`src/rtl/coarse_pkg.sv`:
```
// Shared constants, types and the switch-decode function for the coarse
// summer/comparator controller.
package coarse_pkg;

    // Twelve switch drives; bit i of a switch vector is DC(i+1).
    localparam int N_SW = 12;

    localparam int DC9_IDX  = 8;
    localparam int DC10_IDX = 9;
    localparam int DC11_IDX = 10;
    localparam int DC12_IDX = 11;

    // Octant switch pairs among DC1..DC8. Octant 0 is {DC3, DC5}; each later
    // octant rotates the pair one switch position (45 deg) around the ring.
    localparam logic [7:0] COARSE_OCT_SW [0:7] = '{
        8'h14,  // oct 0: DC3, DC5
        8'h28,  // oct 1: DC4, DC6
        8'h50,  // oct 2: DC5, DC7
        8'hA0,  // oct 3: DC6, DC8
        8'h41,  // oct 4: DC7, DC1
        8'h82,  // oct 5: DC8, DC2
        8'h05,  // oct 6: DC1, DC3
        8'h0A   // oct 7: DC2, DC4
    };

    typedef enum logic {
        ST_SETTLE = 1'b0,
        ST_SAMPLE = 1'b1
    } coarse_state_e;

    // Active-high switch vector for counter bits [15:9].
    function automatic logic [N_SW-1:0] sw_decode(input logic [6:0] cnt_hi);
        logic [N_SW-1:0] sw;
        sw           = '0;
        sw[7:0]      = COARSE_OCT_SW[cnt_hi[6:4]];
        sw[DC9_IDX]  = ~cnt_hi[3];
        sw[DC10_IDX] = cnt_hi[2];
        sw[DC11_IDX] = cnt_hi[1];
        sw[DC12_IDX] = cnt_hi[0];
        return sw;
    endfunction

endpackage

```
`src/rtl/coarse_sw_decode.sv`:
```
// Combinational decode of the counter's upper bits into the twelve
// active-high switch enables. The parent registers the result.
module coarse_sw_decode
    import coarse_pkg::*;
(
    input  logic [6:0]      cnt_hi,
    output logic [N_SW-1:0] sw
);

    // Pure table/bit decode; no state.
    always_comb begin
        sw = sw_decode(cnt_hi);
    end

endmodule

```
`src/rtl/coarse_ctl.sv`:
```
// Coarse-system controller: owns the read counter, drives the resolver
// sum switches, and slews the counter until the comparators null.
module coarse_ctl
    import coarse_pkg::*;
#(
    parameter int SETTLE    = 8,
    parameter int STEP      = 64,
    parameter int ADHI_FILT = 4
) (
    input  logic        clk,
    input  logic        rst,
    input  logic        _TLC1H,
    input  logic        _TLC2H,
    input  logic        _ADHI,
    input  logic        fine_up,
    input  logic        fine_dn,
    input  logic        load,
    input  logic [15:0] load_val,
    output logic        _DC1,
    output logic        _DC2,
    output logic        _DC3,
    output logic        _DC4,
    output logic        _DC5,
    output logic        _DC6,
    output logic        _DC7,
    output logic        _DC8,
    output logic        _DC9,
    output logic        _DC10,
    output logic        _DC11,
    output logic        _DC12,
    output logic [15:0] cnt,
    output logic        cpulse_up,
    output logic        cpulse_dn,
    output logic        coarse_err,
    output logic        tlc_fault
);

    localparam int TW = (SETTLE > 2) ? $clog2(SETTLE) : 1;
    localparam int FW = $clog2(ADHI_FILT + 1);
    localparam logic [TW-1:0]   TIMER_LAST = TW'(SETTLE - 1);
    localparam logic [FW-1:0]   FILT_LAST  = FW'(ADHI_FILT - 1);
    localparam logic [N_SW-1:0] DC_N_RST   = ~sw_decode(7'd0);

    logic [1:0]      tlc1_sync, tlc2_sync, adhi_sync;
    logic [1:0]      prime;
    logic            primed;
    logic [N_SW-1:0] sw_next;
    logic [N_SW-1:0] dc_n_q;
    logic            dc_change;
    coarse_state_e   state, state_nxt;
    logic [TW-1:0]   timer;
    logic [FW-1:0]   filt;
    logic            do_sample;
    logic            lag, lead, adhi;
    logic            step_up, step_dn, both, nulled, flip, fine_ok;

    // Two-flop synchronizers; reset to the deasserted level of each input.
    always_ff @(posedge clk) begin
        // NOTE: sequential state uses non-blocking assignments so every flop
        // samples pre-edge values regardless of statement order.
        if (rst) begin
            tlc1_sync <= 2'b11;
            tlc2_sync <= 2'b11;
            adhi_sync <= 2'b00;
        end else begin
            tlc1_sync <= {tlc1_sync[0], _TLC1H};
            tlc2_sync <= {tlc2_sync[0], _TLC2H};
            adhi_sync <= {adhi_sync[0], _ADHI};
        end
    end

    assign lag  = ~tlc1_sync[1];
    assign lead = ~tlc2_sync[1];
    assign adhi = adhi_sync[1];

    // Hold the settle timer after reset until the sync and decode stages
    // carry post-reset data (two sync stages plus one decode register).
    always_ff @(posedge clk) begin
        if (rst)          prime <= 2'd0;
        else if (!primed) prime <= prime + 2'd1;
    end

    assign primed = (prime == 2'd3);

    coarse_sw_decode u_decode (
        .cnt_hi (cnt[15:9]),
        .sw     (sw_next)
    );

    assign dc_change = (~sw_next) != dc_n_q;

    // Registered active-low switch drives.
    always_ff @(posedge clk) begin
        if (rst) dc_n_q <= DC_N_RST;
        else     dc_n_q <= ~sw_next;
    end

    assign {_DC12, _DC11, _DC10, _DC9, _DC8, _DC7,
            _DC6,  _DC5,  _DC4,  _DC3, _DC2, _DC1} = dc_n_q;

    // FSM state register.
    always_ff @(posedge clk) begin
        if (rst) state <= ST_SETTLE;
        else     state <= state_nxt;
    end

    // FSM next state: settle until the timer expires, sample for one cycle.
    always_comb begin
        // NOTE: default first so no path leaves state_nxt unassigned (no latch).
        state_nxt = state;
        case (state)
            ST_SETTLE: if (primed && !dc_change && timer == TIMER_LAST) state_nxt = ST_SAMPLE;
            ST_SAMPLE: state_nxt = ST_SETTLE;
            default:   state_nxt = ST_SETTLE;
        endcase
        if (load) state_nxt = ST_SETTLE;
    end

    // FSM outputs.
    always_comb begin
        do_sample = (state == ST_SAMPLE);
    end

    // Settle timer; restarts on load, on a sample, and whenever the switch
    // drives are about to change.
    always_ff @(posedge clk) begin
        if (rst || load || dc_change || !primed || do_sample) timer <= '0;
        else if (timer != TIMER_LAST)                          timer <= timer + 1'b1;
    end

    // Sample outcome decode.
    always_comb begin
        step_up = do_sample && lag && !lead;
        step_dn = do_sample && lead && !lag;
        both    = lag && lead;
        nulled  = !lag && !lead;
        flip    = do_sample && nulled && adhi && (filt == FILT_LAST);
        fine_ok = !coarse_err && !step_up && !step_dn && !flip;
    end

    // Read counter: load, then coarse step or flip, then fine count.
    always_ff @(posedge clk) begin
        if (rst)                               cnt <= 16'h0000;
        else if (load)                         cnt <= load_val;
        else if (step_up)                      cnt <= cnt + 16'(STEP);
        else if (step_dn)                      cnt <= cnt - 16'(STEP);
        else if (flip)                         cnt <= cnt ^ 16'h8000;
        else if (fine_ok && fine_up && !fine_dn) cnt <= cnt + 16'd1;
        else if (fine_ok && fine_dn && !fine_up) cnt <= cnt - 16'd1;
    end

    // Sample status, step pulses and the ambiguity filter.
    always_ff @(posedge clk) begin
        if (rst || load) begin
            cpulse_up  <= 1'b0;
            cpulse_dn  <= 1'b0;
            coarse_err <= 1'b0;
            tlc_fault  <= 1'b0;
            filt       <= '0;
        end else begin
            cpulse_up <= step_up;
            cpulse_dn <= step_dn;
            if (do_sample) begin
                coarse_err <= !nulled;
                tlc_fault  <= both;
                if (nulled && adhi && !flip) filt <= filt + 1'b1;
                else                         filt <= '0;
            end
        end
    end

endmodule

```
`config.mk`:
```
export PLATFORM = asap7
export DESIGN_NAME = coarse_ctl
export DESIGN_NICKNAME = d
export VERILOG_FILES = /design/src/rtl/coarse_pkg.sv /design/src/rtl/coarse_sw_decode.sv /design/src/rtl/coarse_ctl.sv
export SDC_FILE = /design/constraint.sdc
export NUM_CORES = 1
export LEC_CHECK = 0
export BUFFER_PORTS_ARGS = -buffer_cell BUFx4_ASAP7_75t_R
export CAP_MARGIN = 20
export CELL_PAD_IN_SITES_DETAIL_PLACEMENT = 0
export CELL_PAD_IN_SITES_GLOBAL_PLACEMENT = 1
export CORE_ASPECT_RATIO = 1.75
export CORE_MARGIN = 1.2
export CORE_UTILIZATION = 39
export CORNER = BC
export DETAILED_ROUTE_END_ITERATION = 8
export GPL_ROUTABILITY_DRIVEN = 0
export HOLD_SLACK_MARGIN = 15.0
export PLACE_DENSITY_LB_ADDON = 0.05
export SETUP_SLACK_MARGIN = 15.0
export SKIP_LAST_GASP = 1
export SLEW_MARGIN = 20
export SYNTH_ARGS = -nofsm -noshare
export SYNTH_HDL_FRONTEND = slang
export SYNTH_SLANG_ARGS = --single-unit
```
`constraint.sdc`:
```
# times in ps, capacitances in fF
create_clock -name clk -period 400 [get_ports clk]
set_clock_uncertainty 5 [all_clocks]
set_input_delay 0 -clock clk [delete_from_list [all_inputs] [get_ports clk]]
set_output_delay 0 -clock clk [all_outputs]
set_load 2 [all_outputs]
```
`asap7_excerpts/config.mk`:
```
# Excerpt of asap7/config.mk
# The design's config.mk overrides what is set with ?=.
export DONT_USE_CELLS          = *x1p*_ASAP7* *xp*_ASAP7*
export DONT_USE_CELLS          += SDF* ICG*
export MIN_ROUTING_LAYER       ?= M2
export MIN_CLK_ROUTING_LAYER   ?= M4
export MAX_ROUTING_LAYER       ?= M7
```
`asap7_excerpts/tech.lef`:
```
# Excerpt of asap7/lef/asap7_tech_1x_201209.lef
LAYER M2
  TYPE ROUTING ;
  DIRECTION HORIZONTAL ;
  WIDTH 0.018 ;
  PITCH 0.045 0.036 ;
END M2
LAYER M3
  TYPE ROUTING ;
  DIRECTION VERTICAL ;
  PITCH 0.036 ;
  WIDTH 0.018 ;
END M3
LAYER M4
  TYPE ROUTING ;
  DIRECTION HORIZONTAL ;
  PITCH 0.048 ;
  WIDTH 0.024 ;
END M4
LAYER M5
  TYPE ROUTING ;
  DIRECTION VERTICAL ;
  PITCH 0.048 ;
  WIDTH 0.024 ;
END M5
LAYER M6
  TYPE ROUTING ;
  DIRECTION HORIZONTAL ;
  PITCH 0.064 ;
  WIDTH 0.032 ;
END M6
LAYER M7
  TYPE ROUTING ;
  DIRECTION VERTICAL ;
  PITCH 0.064 ;
  WIDTH 0.032 ;
  TYPE ROUTING ;
  DIRECTION VERTICAL ;
END M7
# Excerpt of asap7/lef/asap7sc7p5t_28_R_1x_220121a.lef
SITE asap7sc7p5t
  CLASS CORE ;
  SIZE 0.054 BY 0.270 ;
END asap7sc7p5t
```
`asap7_excerpts/setRC.tcl`:
```
# Excerpt of asap7/setRC.tcl
# kohm/um and fF/um, for estimates until the routed wires are extracted.
set_layer_rc -layer M2 -resistance 4.62311E-02 -capacitance 1.84542E-01
set_layer_rc -layer M3 -resistance 3.63251E-02 -capacitance 1.53955E-01
set_layer_rc -layer M4 -resistance 2.03083E-02 -capacitance 1.89434E-01
set_layer_rc -layer M5 -resistance 1.93005E-02 -capacitance 1.71593E-01
set_layer_rc -layer M6 -resistance 1.18619E-02 -capacitance 1.76146E-01
set_layer_rc -layer M7 -resistance 1.25311E-02 -capacitance 1.47030E-01
set_wire_rc -signal -resistance 3.23151E-02 -capacitance 1.73323E-01
set_wire_rc -clock -resistance 5.13971E-02 -capacitance 1.44549E-01
```
`asap7_excerpts/cells.lib`:
```
/* Excerpt of the cell library that the flow read, with its values unchanged. Cells: for some kinds
   of gate, the type with the most total area after synthesis (run 1). Some cells of the worst setup
   path after layout (run 1) are included. Delay tables are given for some arcs of that path. Units
   and nominal conditions, the same in each file, are given once. Other cells, attributes and tables
   are omitted. */
/* asap7/lib/NLDM/asap7sc7p5t_INVBUF_RVT_FF_nldm_220122.lib.gz */
library (asap7sc7p5t_INVBUF_RVT_FF_nldm_211120) {
  delay_model : table_lookup;
  capacitive_load_unit (1,ff);
  leakage_power_unit : "1pW";
  time_unit : "1ps";
  voltage_unit : "1V";
  nom_temperature : 0;
  nom_voltage : 0.77;
  operating_conditions (PVT_0P77V_0C) {
    process : 1;
    temperature : 0;
    voltage : 0.77;
  }
  lu_table_template (delay_template_7x7_x1) {
    variable_1 : input_net_transition;
    variable_2 : total_output_net_capacitance;
  }
  cell (INVx1_ASAP7_75t_R) {
    area : 0.04374;
    pin (Y) {
      direction : output;
      function : "!A";
      timing () {
        related_pin : "A";
        timing_sense : negative_unate;
        timing_type : combinational;
        cell_fall (delay_template_7x7_x1) {
          index_1 ("5, 10, 20, 40, 80, 160, 320");
          index_2 ("0.72, 1.44, 2.88, 5.76, 11.52, 23.04, 46.08");
          values ( \
            "4.69356, 6.37879, 9.72935, 16.3992, 29.7051, 56.2699, 109.458", \
            "5.91043, 7.93671, 11.3697, 17.9746, 31.2557, 57.8164, 110.967", \
            "7.4414, 10.1602, 14.3589, 21.2492, 34.4354, 61.0358, 114.182", \
            "9.35102, 13.0167, 18.6943, 27.2499, 40.9069, 67.4718, 120.526", \
            "11.6061, 16.525, 24.021, 35.6269, 53.035, 80.1167, 133.667", \
            "14.0438, 20.6049, 30.6629, 45.8437, 69.4384, 104.651, 159.314", \
            "15.9662, 24.7547, 38.2493, 58.9832, 90.5531, 137.12, 207.424" \
          );
        }
      }
    }
    pin (A) {
      direction : input;
      capacitance : 0.683716;
    }
  }
}
/* asap7/lib/NLDM/asap7sc7p5t_SIMPLE_RVT_FF_nldm_211120.lib.gz */
library (asap7sc7p5t_SIMPLE_RVT_FF_nldm_250407) {
  lu_table_template (delay_template_7x7) {
    variable_1 : input_net_transition;
    variable_2 : total_output_net_capacitance;
  }
  cell (AND3x1_ASAP7_75t_R) {
    area : 0.08748;
    cell_leakage_power : 64.4823;
    leakage_power () {
      value : 64.4823;
    }
    pin (Y) {
      direction : output;
      function : "(A * B * C)";
    }
    pin (A) {
      direction : input;
      capacitance : 0.653322;
    }
    pin (B) {
      direction : input;
      capacitance : 0.612447;
    }
    pin (C) {
      direction : input;
      capacitance : 0.645417;
    }
  }
  cell (OR3x1_ASAP7_75t_R) {
    area : 0.08748;
    pin (Y) {
      direction : output;
      function : "(A) + (B) + (C)";
      timing () {
        related_pin : "A";
        timing_sense : positive_unate;
        timing_type : combinational;
        cell_fall (delay_template_7x7) {
          index_1 ("5, 10, 20, 40, 80, 160, 320");
          index_2 ("0.72, 1.44, 2.88, 5.76, 11.52, 23.04, 46.08");
          values ( \
            "17.9991, 20.5635, 24.8166, 32.2026, 45.8747, 72.5993, 125.823", \
            "19.2306, 21.7854, 26.045, 33.4353, 47.1098, 73.841, 127.065", \
            "22.079, 24.6317, 28.8915, 36.2849, 49.9621, 76.7037, 129.928", \
            "26.5332, 29.1725, 33.542, 41.0852, 54.8386, 81.5859, 134.822", \
            "33.1559, 35.8486, 40.2492, 47.8224, 61.7935, 88.764, 142.04", \
            "43.2044, 46.103, 50.6897, 58.3465, 72.2511, 99.2284, 152.798", \
            "59.3552, 62.4705, 67.4788, 75.4555, 89.3861, 116.242, 169.615" \
          );
        }
      }
    }
    pin (A) {
      direction : input;
      capacitance : 0.653695;
    }
    pin (B) {
      direction : input;
      capacitance : 0.613187;
    }
    pin (C) {
      direction : input;
      capacitance : 0.646268;
    }
  }
  cell (XNOR2x2_ASAP7_75t_R) {
    area : 0.16038;
    cell_leakage_power : 154.365;
    leakage_power () {
      value : 154.365;
    }
    pin (Y) {
      direction : output;
      function : "(A * B) + (!A * !B)";
    }
    pin (A) {
      direction : input;
      capacitance : 1.08224;
    }
    pin (B) {
      direction : input;
      capacitance : 1.01434;
    }
  }
}
/* asap7/lib/NLDM/asap7sc7p5t_SEQ_RVT_FF_nldm_220123.lib */
library (asap7sc7p5t_SEQ_RVT_FF_nldm_220123) {
  cell (DFFHQNx1_ASAP7_75t_R) {
    area : 0.2916;
    leakage_power () {
      value : 150.698;
    }
    pin (QN) {
      direction : output;
      function : "IQN";
    }
    pin (CLK) {
      direction : input;
      capacitance : 0.52201;
    }
    pin (D) {
      direction : input;
      capacitance : 0.62135;
    }
    ff (IQN,IQNN) {
      clocked_on : "CLK";
      next_state : "!D";
    }
  }
}
```
---- Word level (Yosys, flattened, before mapping) ----
Memory sizes are Yosys's and may differ from the RTL's.
Cells that the tools add are included.
storage, ports and cells
  flip-flop bits (word level) ............. 47
  bits in read-only memories .............. 64
  input port bits ......................... 24
  output and inout bits ................... 32
  memories ................................ 1
memories
  name             depth  width  rd ports  clocked after memory_dff  wr ports  RTL line          RTL
  (no name shown)  8      8      1         0                         0         coarse_pkg.sv:35  sw[7:0] = COARSE_OCT_SW[cnt_hi[6:4]];
cells by class
  $add $sub $neg .......................... 7
  magnitude comparators ................... 1
  eq/ne operators ......................... 6
  mux-type cells .......................... 11
  bitwise gates (word level) .............. 7
  reduce and logical (&&, ||, !) cells .... 37
operator list
  cell                                                number
  two-way mux 16 bit                                  6
  logical AND 1 bit                                   20
  adder 16 x 1 -> 16 bit, second input constant       1
  adder 16 x 7 -> 16 bit, second input constant       1
  two-way mux 8 bit                                   2
  subtractor 16 x 1 -> 16 bit, second input constant  1
  subtractor 16 x 7 -> 16 bit, second input constant  1
  inequality test 12 bit                              1
  NOT 12 bit                                          1
  zero test 1 bit                                     9
  adder 3 x 1 -> 3 bit, second input constant         2
  nonzero test 6 bit                                  1
  NOT 1 bit                                           5
  nonzero test 5 bit                                  1
  >= comparator 4 bit, second input constant          1
  logical OR 1 bit                                    4
  inequality test 4 bit, second input constant        1
  NOT 3 -> 4 bit                                      1
  == test 3 x 2 -> 1 bit, second input constant       1
  == test 3 bit, second input constant                1
  two-way mux 3 bit                                   1
  inequality test 3 bit, second input constant        1
  adder 2 x 1 -> 2 bit, second input constant         1
  == test 2 bit, second input constant                1
  other kinds (4)                                     4

---- Longest topological paths before layout ----
Gate-level depths: netlist (run 1).
  depth after elaboration ................. 15
  depth in mapped cells ................... 15

---- By module ----
Synthesis (run 1) repeated with hierarchy kept, for this count alone.
second synthesis, totals
  cell total of the unflattened synthesis .. 422
  area total of the unflattened synthesis .. 50.724 um^2
by module, submodules not included
  module            times used  cells an instance  area each (um^2)  sequential area each (um^2)
  coarse_ctl        1           406                49.222            13.705
  coarse_sw_decode  1           16                 1.502             0.000

---- Worst setup path after synthesis (run 1) ----
OpenSTA, ideal clock, no wires.
  kind .................................... reg2reg
  start point ............................. register tlc1_sync[1]
  end point ............................... register cnt[14]
  setup time .............................. 14.0 ps
  arrival ................................. 385.3 ps
  required time ........................... 381.0 ps
  slack ................................... -4.3 ps
  stages on the path, launching flop included .. 16
  buffers on the path ..................... 2
  clock period less this slack ............ 404.3 ps
  path through ............................ DFFHQNx1 > BUFx6f > XOR2x1 > AOI211x1 > NAND2x1 > INVx2 > BUFx3 > FAx1 > INVx1 > OR4x1 > AO31x2 > AO222x2 > OR4x1 > AND4x1 > OR5x1 > OAI22x1
between the ends
  cells in the longest elaborated chain, start to end .. 14
  elaborated cells on any way between the ends .. 26
  those cells by class .................... eq/ne (1); mux (5); bitwise (1); reduce/logical (19)
RTL lines
  item                             RTL line           RTL
  from (decl)                      coarse_ctl.sv:44   logic [1:0] tlc1_sync, tlc2_sync, adhi_sync;
  from (signal assigned)           coarse_ctl.sv:66   tlc1_sync <= {tlc1_sync[0], _TLC1H};
  NOT 1 bit                        coarse_ctl.sv:72   assign lag = ~tlc1_sync[1];
  logical AND 1 bit (2 in series)  coarse_ctl.sv:133  step_up = do_sample && lag && !lead;
  zero test 1 bit                  coarse_ctl.sv:138  fine_ok = !coarse_err && !step_up && !step_dn && !flip;
  logical AND 1 bit (3 in series)  coarse_ctl.sv:138
  logical AND 1 bit (2 in series)  coarse_ctl.sv:148  else if (fine_ok && fine_up && !fine_dn) cnt <= cnt + 16'd1;
  two-way mux 16 bit               coarse_ctl.sv:148
  two-way mux 16 bit               coarse_ctl.sv:147  else if (flip) cnt <= cnt ^ 16'h8000;
  two-way mux 16 bit               coarse_ctl.sv:146  else if (step_dn) cnt <= cnt - 16'(STEP);
  two-way mux 16 bit               coarse_ctl.sv:145  else if (step_up) cnt <= cnt + 16'(STEP);
  two-way mux 16 bit               coarse_ctl.sv:144  else if (load) cnt <= load_val;
  to (signal assigned)             coarse_ctl.sv:144
  to (signal assigned)             coarse_ctl.sv:145
  to (signal assigned)             coarse_ctl.sv:146
  to (decl)                        coarse_ctl.sv:31   output logic [15:0] cnt,
Parallel ways exist; a longest one is shown, timed or not. The select of a mux whose other input is x is not followed.
A chain may end at the register's enable or synchronous reset.

---- Worst setup path after layout (run 1) ----
  start point ............................. register state (netlist: do_sample)
  end point ............................... register cnt[14]
between the ends
  cells in the longest elaborated chain, start to end .. 13
  elaborated cells on any way between the ends .. 25
  those cells by class .................... eq/ne (1); mux (5); reduce/logical (19)
RTL lines
  item                             RTL line           RTL
  from (decl)                      coarse_ctl.sv:50   coarse_state_e state, state_nxt;
  from (signal assigned)           coarse_ctl.sv:104  else state <= state_nxt;
  logical AND 1 bit (2 in series)  coarse_ctl.sv:133
  zero test 1 bit                  coarse_ctl.sv:138
  logical AND 1 bit (3 in series)  coarse_ctl.sv:138
  logical AND 1 bit (2 in series)  coarse_ctl.sv:148
  two-way mux 16 bit               coarse_ctl.sv:148
  two-way mux 16 bit               coarse_ctl.sv:147
  two-way mux 16 bit               coarse_ctl.sv:146
  two-way mux 16 bit               coarse_ctl.sv:145
  two-way mux 16 bit               coarse_ctl.sv:144
Parallel ways exist; a longest one is shown, timed or not. The select of a mux whose other input is x is not followed.

---- Use of the excerpt's cells after synthesis (run 1) ----
cells by type
  cell type                      number  area of all instances (um^2)
  DFFHQNx1                       47      13.705
  XNOR2x2                        21      3.368
  AND3x1                         28      2.449
  INVx1                          48      2.100
  OR3x1                          23      2.012
  types not in the excerpt (41)  259     29.000
  total                          426     52.634

---- Slew, load and delay along the final worst setup path (run 1) ----
Loads are pin plus wire capacitance. Wire resistance can move a delay away from a plain table lookup.
start of the path
  kind .................................... reg2reg
  launch clock arrival .................... 45.1 ps
arc by arc
  cell type  pins       edge in and out  wire delay to the input (ps)  slew at the input (ps)  output load (fF)  arc delay (ps)  output arrival (ps)
  DFFHQNx2   CLK to QN  rise to fall     0.0                           23.7                    5.93              55.6            100.7
  OR3x1      A to Y     fall to fall     0.8                           29.7                    3.32              32.1            133.6
  OA31x2     A2 to Y    fall to fall     0.3                           22.3                    2.25              21.8            155.7
  NAND2x1    B to Y     fall to rise     0.3                           12.1                    2.47              13.3            169.3
  INVx2      A to Y     rise to fall     0.4                           24.1                    3.05              10.6            180.3
  FAx1       A to CON   fall to rise     0.3                           13.5                    3.75              32.0            212.6
  INVx1      A to Y     rise to fall     0.3                           62.4                    2.11              18.0            230.9
  OR4x1      B to Y     fall to fall     0.2                           23.9                    2.52              33.9            265.0
  AO31x2     A3 to Y    fall to fall     0.1                           20.1                    1.34              18.2            283.3
  AO222x2    A1 to Y    fall to fall     0.1                           7.6                     3.03              34.0            317.4
  OR4x1      B to Y     fall to fall     0.2                           15.6                    1.50              28.9            346.5
  AND4x1     A to Y     fall to fall     0.1                           14.5                    0.66              13.0            359.6
  OR5x1      B to Y     fall to fall     0.0                           7.4                     1.18              30.1            389.7
  OAI22x1    B1 to Y    fall to rise     0.1                           14.5                    0.68              11.0            400.8
at the end point
  arrival ................................. 400.9 ps
  required time ........................... 427.9 ps
  slack ................................... 27.0 ps

==> results of run 1 <==
==> cell usage after synthesis (all sizes together) <==
cell	n
XNOR2	28
OR4	12
AND2	15
AOI221	2
AO222	1
NOR3	2
DFFHQN	47
AOI211	6
OA21	17
OA33	1
AO32	4
BUF	36
OA31	1
AOI22	2
AO31	3
AND4	12
AOI21	4
INV	51
AO221	10
OR2	8
AO211	2
OR5	5
AO21	27
NOR2	11
OAI21	12
AO22	2
OA211	10
OR3	29
OAI22	1
NAND3	2
AND3	28
AND5	5
NAND2	22
XOR2	7
FA	1
==> metrics by stage <==
stage                     area (um^2)  hold WS [ps]  setup slack (ps)  std cells   util
after detailed placement         59.0          14.7              27.8        568  0.449
after floorplan                  52.7         -3.32              9.12        426      -
final                            66.6          16.5              27.0        661  0.507
after global placement           59.0          14.5              31.0        568  0.449
after CTS                        66.5          16.3              22.3        661  0.506
after global routing             66.6          20.6              17.4        661  0.507
==> worst min-delay path by stage <==
stage	from	end
after floorplan	load_val[14]	cnt[14]$_SDFFE_PP0P_
after global placement	_ADHI	adhi_sync[0]$_SDFF_PP0_
after detailed placement	_ADHI	adhi_sync[0]$_SDFF_PP0_
after CTS	load	cpulse_up$_SDFF_PP0_
after global routing	load	cpulse_up$_SDFF_PP0_
final	load	cpulse_up$_SDFF_PP0_
==> critical path, cell delays in order, from the launching register on <==
cell	delay, ps
DFFHQNx2	56
OR3x1	32
OA31x2	22
NAND2x1	13
INVx2	11
FAx1	32
INVx1	18
OR4x1	34
AO31x2	18
AO222x2	34
OR4x1	29
AND4x1	13
OR5x1	30
OAI22x1	11
==> registers in the layout, summed over array words and instances, names as in the netlist <==
register    cells
cnt            16
dc_n_q         12
filt            3
timer           3
adhi_sync       2
prime           2
tlc1_sync       2
tlc2_sync       2
coarse_err      1
cpulse_dn       1
cpulse_up       1
do_sample       1
tlc_fault       1
==> logic make-up (layout without fill, tap and decap cells) <==
family,Yosys count,in the layout,share of synthesized area
xor gates and xnor gates,35,35,0.109
and+or+nand+nor,151,151,0.272
DFF,47,47,0.260
AOI/OAI and AO/OA,105,105,0.245
adders and majority gates,1,1,0.00388
buffers and inverters,87,210,0.109
==> power groups by stage <==
stage	Clock [uW]	Combinational (uW)	Sequential (uW)
after floorplan	0	199	207
after global placement	0	220	223
after detailed placement	0	221	223
after CTS	137	247	216
after global routing	142	257	218
final	136	246	216
==> final cells by class <==
type | instances | area share
clock inverter | 2 | 0.00591
timing repair buffer | 151 | 0.192
inverter | 51 | 0.0342
sequential | 47 | 0.206
multi-input combinational | 292 | 0.498
clock buffer | 6 | 0.0142
tap | 112 | 0.0490
==> cell usage in the layout (no fill, tap or decap), types with 10 or more instances in the layout <==
cell type	Yosys	final
AND2x2	15	15
AND3x1	28	28
AND4x1	12	12
AO21x1	27	27
AO221x1	10	10
BUFx2	19	85
BUFx3	3	11
BUFx4	1	60
DFFHQNx1	47	44
INVx1	48	48
NAND2x1	22	22
NOR2x1	11	11
OA211x2	10	10
OA21x2	17	17
OAI21x1	12	12
OR3x1	23	23
OR4x1	11	11
XNOR2x2	21	21
==> timing repair <==
item | CTS | global route
setup endpoints to repair | 0 | 1
hold endpoints to repair | 36 | 0
gates resized for setup | 0 | 3
hold buffers | 85 | 0
==> metal layers <==
metal | routed length [um] | track usage | vias to the layer above
M1 | - | - | 1729
M2 | 470 | 0.160 | 2329
M3 | 795 | 0.205 | 171
M4 | 63 | 0.0165 | 34
M5 | 45 | 0.0243 | 0
M6 | 0 | 0 | 0
M7 | 0 | 0 | -
==> impl_results.md, run 1 <==
- Status: finished, final reports clean
- R2R depth: 13
- Clock-pin transition on the worst setup and hold timing paths: between 20 and 25 ps
- Cts bufs inserted: 5
- Startpoint types: flop
- Final Hold Vio Count: 0
- Core box area: ~130 um^2
- Max Freq: approximately 2700 MHz
- Post-synthesis cell type count: 46
- HPWL reported at the end of detailed placement: ~1000 um
- Post-synth top area cell: DFFHQNx1
- # setup viols final: 0
- RSZ-0062 raised after global routing: false
- Vias in the first global route: about 4200
- Die Area: a little under 200 um^2
- # diodes: 0
- Post-CTS Setup Repair Bufs: 0
- Initial core utilization: 0.400
- Pre-Repair DR Iteration Count: 4
- Switch share: 0.325
- Power share of the clock group: 0.227
- Total routed wirelength: 1380 um
- Min-delay worst type: in -> reg
- Critical Path AT: 401 ps
- Worst r2r src: do_sample$_SDFF_PP0_
- CTS tree: done
- Area growth, synth to finish: 26.5%
- NumNets Final: roughly 570
- Worst Setup SP: do_sample$_SDFF_PP0_
- Fin crit share: 0.932
- Seq cells post-synth: between 40 and 50
- Comb pwr share: 0.411
- Ratio of cells with drive above 1 in the final layout: 0.468
- Post-synthesis net count: roughly 450
- Clock Latency Late Sink: about 45 ps
- Crit path time final: roughly 370 ps
- P_sw: 195 uW
- # fillers: 770
- YS warnings: 1
- Worst-Margin Slew: roughly 120 ps
- I/O pins: 56
- Core Rows: 56
- Routed via count: ~4300
- Port Buffers: 55
- Vias/cell: approximately 6.4
- Max-slew headroom: 0.628
- Max FO, Critical Path: 7
- Seq pwr share: 0.362
- Gate Count Post-Synth: between 400 and 500
- Root buffer cell: BUFx4
- Critical path type: reg -> reg
- First-pass GRT wire length: between 2000 and 2500 um
- Overall routing resource usage: 0.0854
- Total power draw: between 500 and 600 uW
- GR Overflow Total: 0
- Die span in x: 11.2 um
- Clock Sinks: 47
- Reg-to-reg endpoint: cnt[14]$_SDFFE_PP0P_
- Max Cap Viol: 0
- First DRT Iteration DRCs: between 100 and 150
- VDD IR max: around 2500 uV
- Int Pwr: about 400 uW
- Average size of a mapped cell: roughly 0.12 um^2
- Die height: around 18 um
- Clock H-tree levels: 2
- Post-Synthesis Cell Area: between 50 and 60 um^2
- Area of the multi-input gates: approximately 33 um^2
- Top post-synthesis cells by area: DFFHQNx1 26%, XNOR2x2 6.4%, AND3x1 4.7%, AO21x1 4.5%, INVx1 4.0%
- Leakage: about 0.043 uW
- Wire length per cell: 2.08 um
- Slew Limit Fails: 0
- Drt drc: 0
- Seq. cell area: ~14 um^2
- Flop2flop setup slack: 27 ps
- Data required time at the worst endpoint: 428 ps
- Largest net degree at the start of global routing: 22
- CP endpoint kind: flop
- Clock Path Buffers: 2
- Pwr dens: ~9000 mW/mm^2
- Worst Setup EP: cnt[14]$_SDFFE_PP0P_
- Hold path depth: 4
- DRT antenna net count: 0
- Setup TNS: 0 ps
- Sequential share of the synthesized area: 0.260
- Share of the synthesized area in the top cell type: 0.260
Power figures use the tool's default switching activity.
==> run 2, diff against run 1 <==
--- a/config.mk
+++ b/config.mk
@@ -11,7 +11,7 @@
 export CELL_PAD_IN_SITES_GLOBAL_PLACEMENT = 1
 export CORE_ASPECT_RATIO = 1.75
 export CORE_MARGIN = 1.2
-export CORE_UTILIZATION = 39
+export CORE_UTILIZATION = 42
 export CORNER = BC
 export DETAILED_ROUTE_END_ITERATION = 8
 export GPL_ROUTABILITY_DRIVEN = 0
==> run 2 against run 1 <==
  * Utilization is 3.9 points higher
  * Sequential share of layout area hardly changed
  * Maximum frequency hardly changed
  * Flip-flop and latch count stayed put
  * Register-to-register slack hardly changed
  * Via count is 1.0% higher
  * Largest power group unchanged
  * Worst setup slack worse by 0.21 ps
  * Clock-buffer cell count stayed put
  * Clock power hardly changed
  * Total power hardly changed
==> impl_results.md, run 2 (synthesized netlist as in run 1, its figures left out) <==
- Core box area: 122 um^2
- Drt drc: 0
- Final Hold Vio Count: 0
- Largest net degree at the start of global routing: 21
- First-pass GRT wire length: between 2000 and 2500 um
- Critical Path AT: approximately 400 ps
- NumNets Final: roughly 570
- Clock Sinks: 47
- Clock Latency Late Sink: 45 ps
- Max FO, Critical Path: 7
- Critical path type: reg -> reg
- Area growth, synth to finish: 26.5%
- Max-slew headroom: 0.624
- Crit-path cells: OR3x1 > OA31x2 > NAND2x1 > INVx2 > FAx1 > INVx1 > OR4x1 > AO31x2 > AO222x2 > OR4x1 > AND4x1 > OR5x1 > OAI22x1
- Clock H-tree levels: 2
- WP buf/inv: 2
- Cts bufs inserted: 5
- Ratio of cells with drive above 1 in the final layout: 0.467
- Pwr dens: 8990 mW/mm^2
- Crit-path slowest cell: DFFHQNx2
- Post-Layout Cell Count: 658
- Overall routing resource usage: 0.0876
- # diodes: 0
- First DRT Iteration DRCs: 143
- CP endpoint kind: flop
- Setup TNS: 0 ps
- Startpoint types: flop
- Total routed wirelength: about 1300 um
- Die height: 17.2 um
- Data required time at the worst endpoint: around 430 ps
- CTS tree: done
- Root buffer cell: BUFx4
- Vias/cell: between 6 and 7
- Wire length per cell: 2.03 um
- Clock-pin transition on the worst setup and hold timing paths: approximately 24 ps
- Die Area: around 190 um^2
- Routed via count: ~4300
- Crit-path leading delay family: simple AND/OR/NAND/NOR gates
- Vias in the first global route: between 4000 and 5000
- Slew Limit Fails: 0
- # setup viols final: 0
- Worst-Margin Slew: approximately 120 ps
- Crit path time final: approximately 370 ps
- I/O pins: between 50 and 60
- Commonest non-fill, non-tap cells in the layout: 84 x BUFx2, 60 x BUFx4, 48 x INVx1
- # fillers: approximately 700
- RSZ-0062 raised after global routing: false
- Min-delay worst type: in -> reg
- HPWL reported at the end of detailed placement: slightly below 1000 um
- Seq. cell area: between 10 and 15 um^2
- Port Buffers: between 50 and 60
- Core Rows: 54
- Total power draw: approximately 600 uW
- Largest regs: cnt (16), dc_n_q (12)
- Fin crit share: 0.933
- Pre-Repair DR Iteration Count: 4
- Placed cells: 563
- Clock Path Buffers: 2
- Max Freq: between 2000 and 3000 MHz
- Leakage: roughly 0.043 uW
- Initial core utilization: 0.431
- Status: finished, final reports clean
- Die span in x: ~11 um
- DRT antenna net count: 0
- Max Cap Viol: 0
- Area of the multi-input gates: between 30 and 40 um^2
- Max reg flops: 16
- Critical Path Most Common Cell: OR4x1
- Commonest non-fill, non-tap cell in the layout: BUFx2
- GR Overflow Total: 0
- Largest Register: cnt
- VDD IR max: 1850 uV
- Critical Path Max Stage Delay: 56 ps
==> run 2: cell types whose count changed in the layout (fill, tap and decap cells not counted), sizes merged <==
cell  change
BUF       +1
==> run 2: worst reg2reg max path, stage delays in order, from the launching register on <==
cell and delay, ps:
DFFHQNx2 56, OR3x1 33, OA31x2 22, NAND2x1 13, INVx2 11, FAx1 31, INVx1 19, OR4x1 34
AO31x2 19, AO222x2 34, OR4x1 29, AND4x1 13, OR5x1 30, OAI22x1 11
==> run 2: final cells by class <==
class                      count  share of cell area
timing repair buffer         152               0.193
multi-input combinational    292               0.499
tap                          108              0.0473
inverter                      51              0.0342
sequential                    47               0.206
clock inverter                 2             0.00591
clock buffer                   6              0.0142
==> run 2: through the flow <==
stage,utilization,setup WS [ps],hold slack (ps),area [um^2]
floorplan,-,9.12,-3.32,52.7
global route,0.545,15.4,20.1,66.6
CTS,0.543,21.1,17.9,66.3
global placement,0.482,30.7,14.5,58.8
detailed placement,0.482,26.5,14.8,58.8
finish,0.545,26.8,18.4,66.6
==> run 2: final timing paths <==
check	startpoint	to	slack, ps	cells past startpoint
worst max-delay path	do_sample$_SDFF_PP0_	cnt[14]$_SDFFE_PP0P_	27	13
worst min-delay path	load	cnt[13]$_SDFFE_PP0P_	18	5
worst max register to register	do_sample$_SDFF_PP0_	cnt[14]$_SDFFE_PP0P_	27	13
worst min register to register	tlc1_sync[0]$_SDFF_PP1_	tlc1_sync[1]$_SDFF_PP1_	29	1
==> run 2: where the power goes <==
| part | total, uW | internal [uW] | switching (uW) |
|---|---|---|---|
| Sequential | 219 | 192 | 26.5 |
| Combinational | 244 | 144 | 99.8 |
| Clock | 135 | 67.3 | 68.1 |
==> run 2: routing by layer <==
metal / vias up / wire, um / global-route usage
M3: 191 / 740 / 0.202
M4: 41 / 65 / 0.0137
M2: 2345 / 470 / 0.172
M1: 1729 / - / -
M6: 0 / 0 / 0
M5: 0 / 59 / 0.0319
M7: - / 0 / 0
==> run 2: timing repair <==
| action | in CTS | in global routing |
|---|---|---|
| setup buffers | 0 | 3 |
| gates resized for setup | 0 | 2 |
| hold buffers | 84 | 0 |
| endpoints found under the hold margin | 37 | 0 |
| endpoints found under the setup margin | 0 | 1 |
==> run 3, diff against run 2 <==
==> constraint.sdc (replaced) <==
# times in ps, capacitances in fF
create_clock -name clk -period 320 [get_ports clk]
set_clock_uncertainty 5 [all_clocks]
set_input_delay 0 -clock clk [delete_from_list [all_inputs] [get_ports clk]]
set_output_delay 0 -clock clk [all_outputs]
set_load 2 [all_outputs]
==> run 3 against run 2 <==
  * The run now ends with setup timing unresolved
  * Cell area increased by 5.7%
  * Non-clock buffer count increased by 43
  * Clock-buffer cell count unchanged
  * Final cell count increased by 6.5%
  * Global-route usage increased by 0.45 points
  * Largest power group unchanged
==> impl_results.md, run 3 (synthesized netlist as in run 1, its figures left out) <==
- Pre-CTS setup slack: -23.6 ps
- Ratio of cells with drive above 1 in the final layout: 0.509
- HPWL reported at the end of detailed placement: 988 um
- CP endpoint kind: flop
- Root buffer cell: BUFx4
- NumNets Final: approximately 620
- # fillers: about 740
- I/O pins: 56
- Fin crit share: 1.05
- Die span in x: between 10 and 15 um
- Hold Crit Endpoint: cnt[14]$_SDFFE_PP0P_
- Setup TNS: -14.8 ps
- DP Area: around 61 um^2
- Flop2flop setup slack: -15 ps
- GR Overflow Total: 0
- Worst-Margin Slew: about 120 ps
- Slew Limit Fails: 0
- RSZ-0062 raised after global routing: true
- Max Freq: 2990 MHz
- Clock Latency Late Sink: about 45 ps
- Commonest non-fill, non-tap cells in the layout: 103 x BUFx2, 60 x BUFx4, 48 x INVx1
- Drt drc: 0
- Vias in the first global route: 4450
- PnR worst setup slack: -14.8 ps
- VDD IR max: about 2600 uV
- DRT antenna net count: 0
- Min-delay worst type: in -> reg
- # setup viols final: 1
- Pwr dens: around 11000 mW/mm^2
- Die height: between 15 and 20 um
- Die Area: 187 um^2
- DR WL M3: about 820 um
- Clock-pin transition on the worst setup and hold timing paths: 23 ps
- Total power draw: 772 uW
- Max Cap Viol: 0
- Leakage: approximately 0.048 uW
- # diodes: 0
- Final Hold Vio Count: 0
- Startpoint types: flop
- Reg-to-reg endpoint: cnt[14]$_SDFFE_PP0P_
- Vias/cell: roughly 6.5
- Core box area: ~120 um^2
- Largest net degree at the start of global routing: 21
- Cts bufs inserted: 5
- DR WL M4: ~56 um
- Design area: about 70 um^2
- Clock Sinks: 47
- Max-slew headroom: 0.615
- Clock Path Buffers: 2
- Max FO, Critical Path: 3
- Status: finished with violations
- Hold path depth: 7
- Crit path time final: ~330 ps
- Final core utilization: 0.576
- Largest regs: cnt (16), dc_n_q (12)
- Routed via count: 4545
- Critical path type: reg -> reg
- Port Buffers: 55
- First-pass GRT wire length: between 2000 and 2500 um
- Overall routing resource usage: 0.0921
- Worst r2r src: tlc1_sync[1]$_SDFF_PP1_
- Data required time at the worst endpoint: around 350 ps
- Max reg flops: 16
- Critical Path AT: between 300 and 400 ps
- Commonest non-fill, non-tap cell in the layout: BUFx2
- Failing checks: setup timing
- R2R depth: 13
- Clock H-tree levels: 2
- CTS tree: done
- Area growth, synth to finish: 33.6%
- Total routed wirelength: around 1400 um
- Pre-Repair DR Iteration Count: 4
- First DRT Iteration DRCs: 50
- Largest Register: cnt
- WL M2: about 500 um
- Core Rows: 54
- Initial core utilization: 0.431
- Worst Hold Launch: load_val[14]
- Wire length per cell: between 2 and 2.5 um
run 3: cell types whose count changed in the layout (fill, tap and decap cells not counted):
| cell | delta |
|---|---|
| BUFx2 | +19 |
| BUFx3 | +21 |
| BUFx6f | +3 |
| NAND2x1 | -2 |
| NAND2x2 | +2 |
run 3: worst max-delay path, cell delays in order, from the launching register on:
cell and delay [ps]:
DFFHQNx2 50, OR3x2 29, OA31x2 21, NAND2x2 12, INVx2 9, FAx1 21, INVx1 16, OR4x1 30
AO31x2 18, AO222x2 32, OR4x1 27, AND4x1 13, OR5x1 30, OAI22x1 11
run 3: per-stage QoR:
stage	cells	hold WS (ps)
after floorplan	426	-3.32
after global placement	583	14.9
final	701	15.7
after CTS	700	15.0
after detailed placement	583	14.9
after global routing	701	15.6
run 3: timing repair:
item                                    CTS  global route
hold buffers                            105             0
pin swaps                                10             7
endpoints found under the hold margin    33             0
setup buffers                             4             1
resized for setup                         3             6
endpoints found under the setup margin    4             7
run 3: worst max-delay path by stage:
stage / start / cells after the start / to
2_1_floorplan: tlc2_sync[1]$_SDFF_PP1_ / 15 / cnt[14]$_SDFFE_PP0P_
3_3_place_gp: tlc2_sync[1]$_SDFF_PP1_ / 13 / cnt[14]$_SDFFE_PP0P_
3_5_place_dp: tlc2_sync[1]$_SDFF_PP1_ / 13 / cnt[14]$_SDFFE_PP0P_
4_1_cts: tlc1_sync[1]$_SDFF_PP1_ / 13 / cnt[14]$_SDFFE_PP0P_
5_1_grt: tlc1_sync[1]$_SDFF_PP1_ / 13 / cnt[14]$_SDFFE_PP0P_
6_report: tlc1_sync[1]$_SDFF_PP1_ / 13 / cnt[14]$_SDFFE_PP0P_
run 3: area by class of cell:
| cell class | instances | area, um^2 | area share |
|---|---|---|---|
| clock buffer | 6 | 0.948 | 0.0135 |
| clock inverter | 2 | 0.394 | 0.00560 |
| inverter | 51 | 2.27 | 0.0323 |
| multi-input combinational | 292 | 33.3 | 0.473 |
| sequential | 47 | 13.7 | 0.195 |
| tap | 108 | 3.15 | 0.0448 |
| timing repair buffer | 195 | 16.5 | 0.235 |
run 3: per-layer routing:
layer | track usage | vias up | share of wire
M7 | 0 | - | 0
M6 | 0 | 0 | 0
M5 | 0.0236 | 0 | 0.026
M4 | 0.0126 | 33 | 0.039
M3 | 0.229 | 186 | 0.58
M2 | 0.171 | 2511 | 0.35
M1 | - | 1815 | -
run 3: power breakdown:
group / internal, uW / leakage [uW] / switching [uW]
sequential: 240 / 0.00725 / 18.5
combinational: 197 / 0.0398 / 146
clock: 84.2 / 0.000980 / 87.0
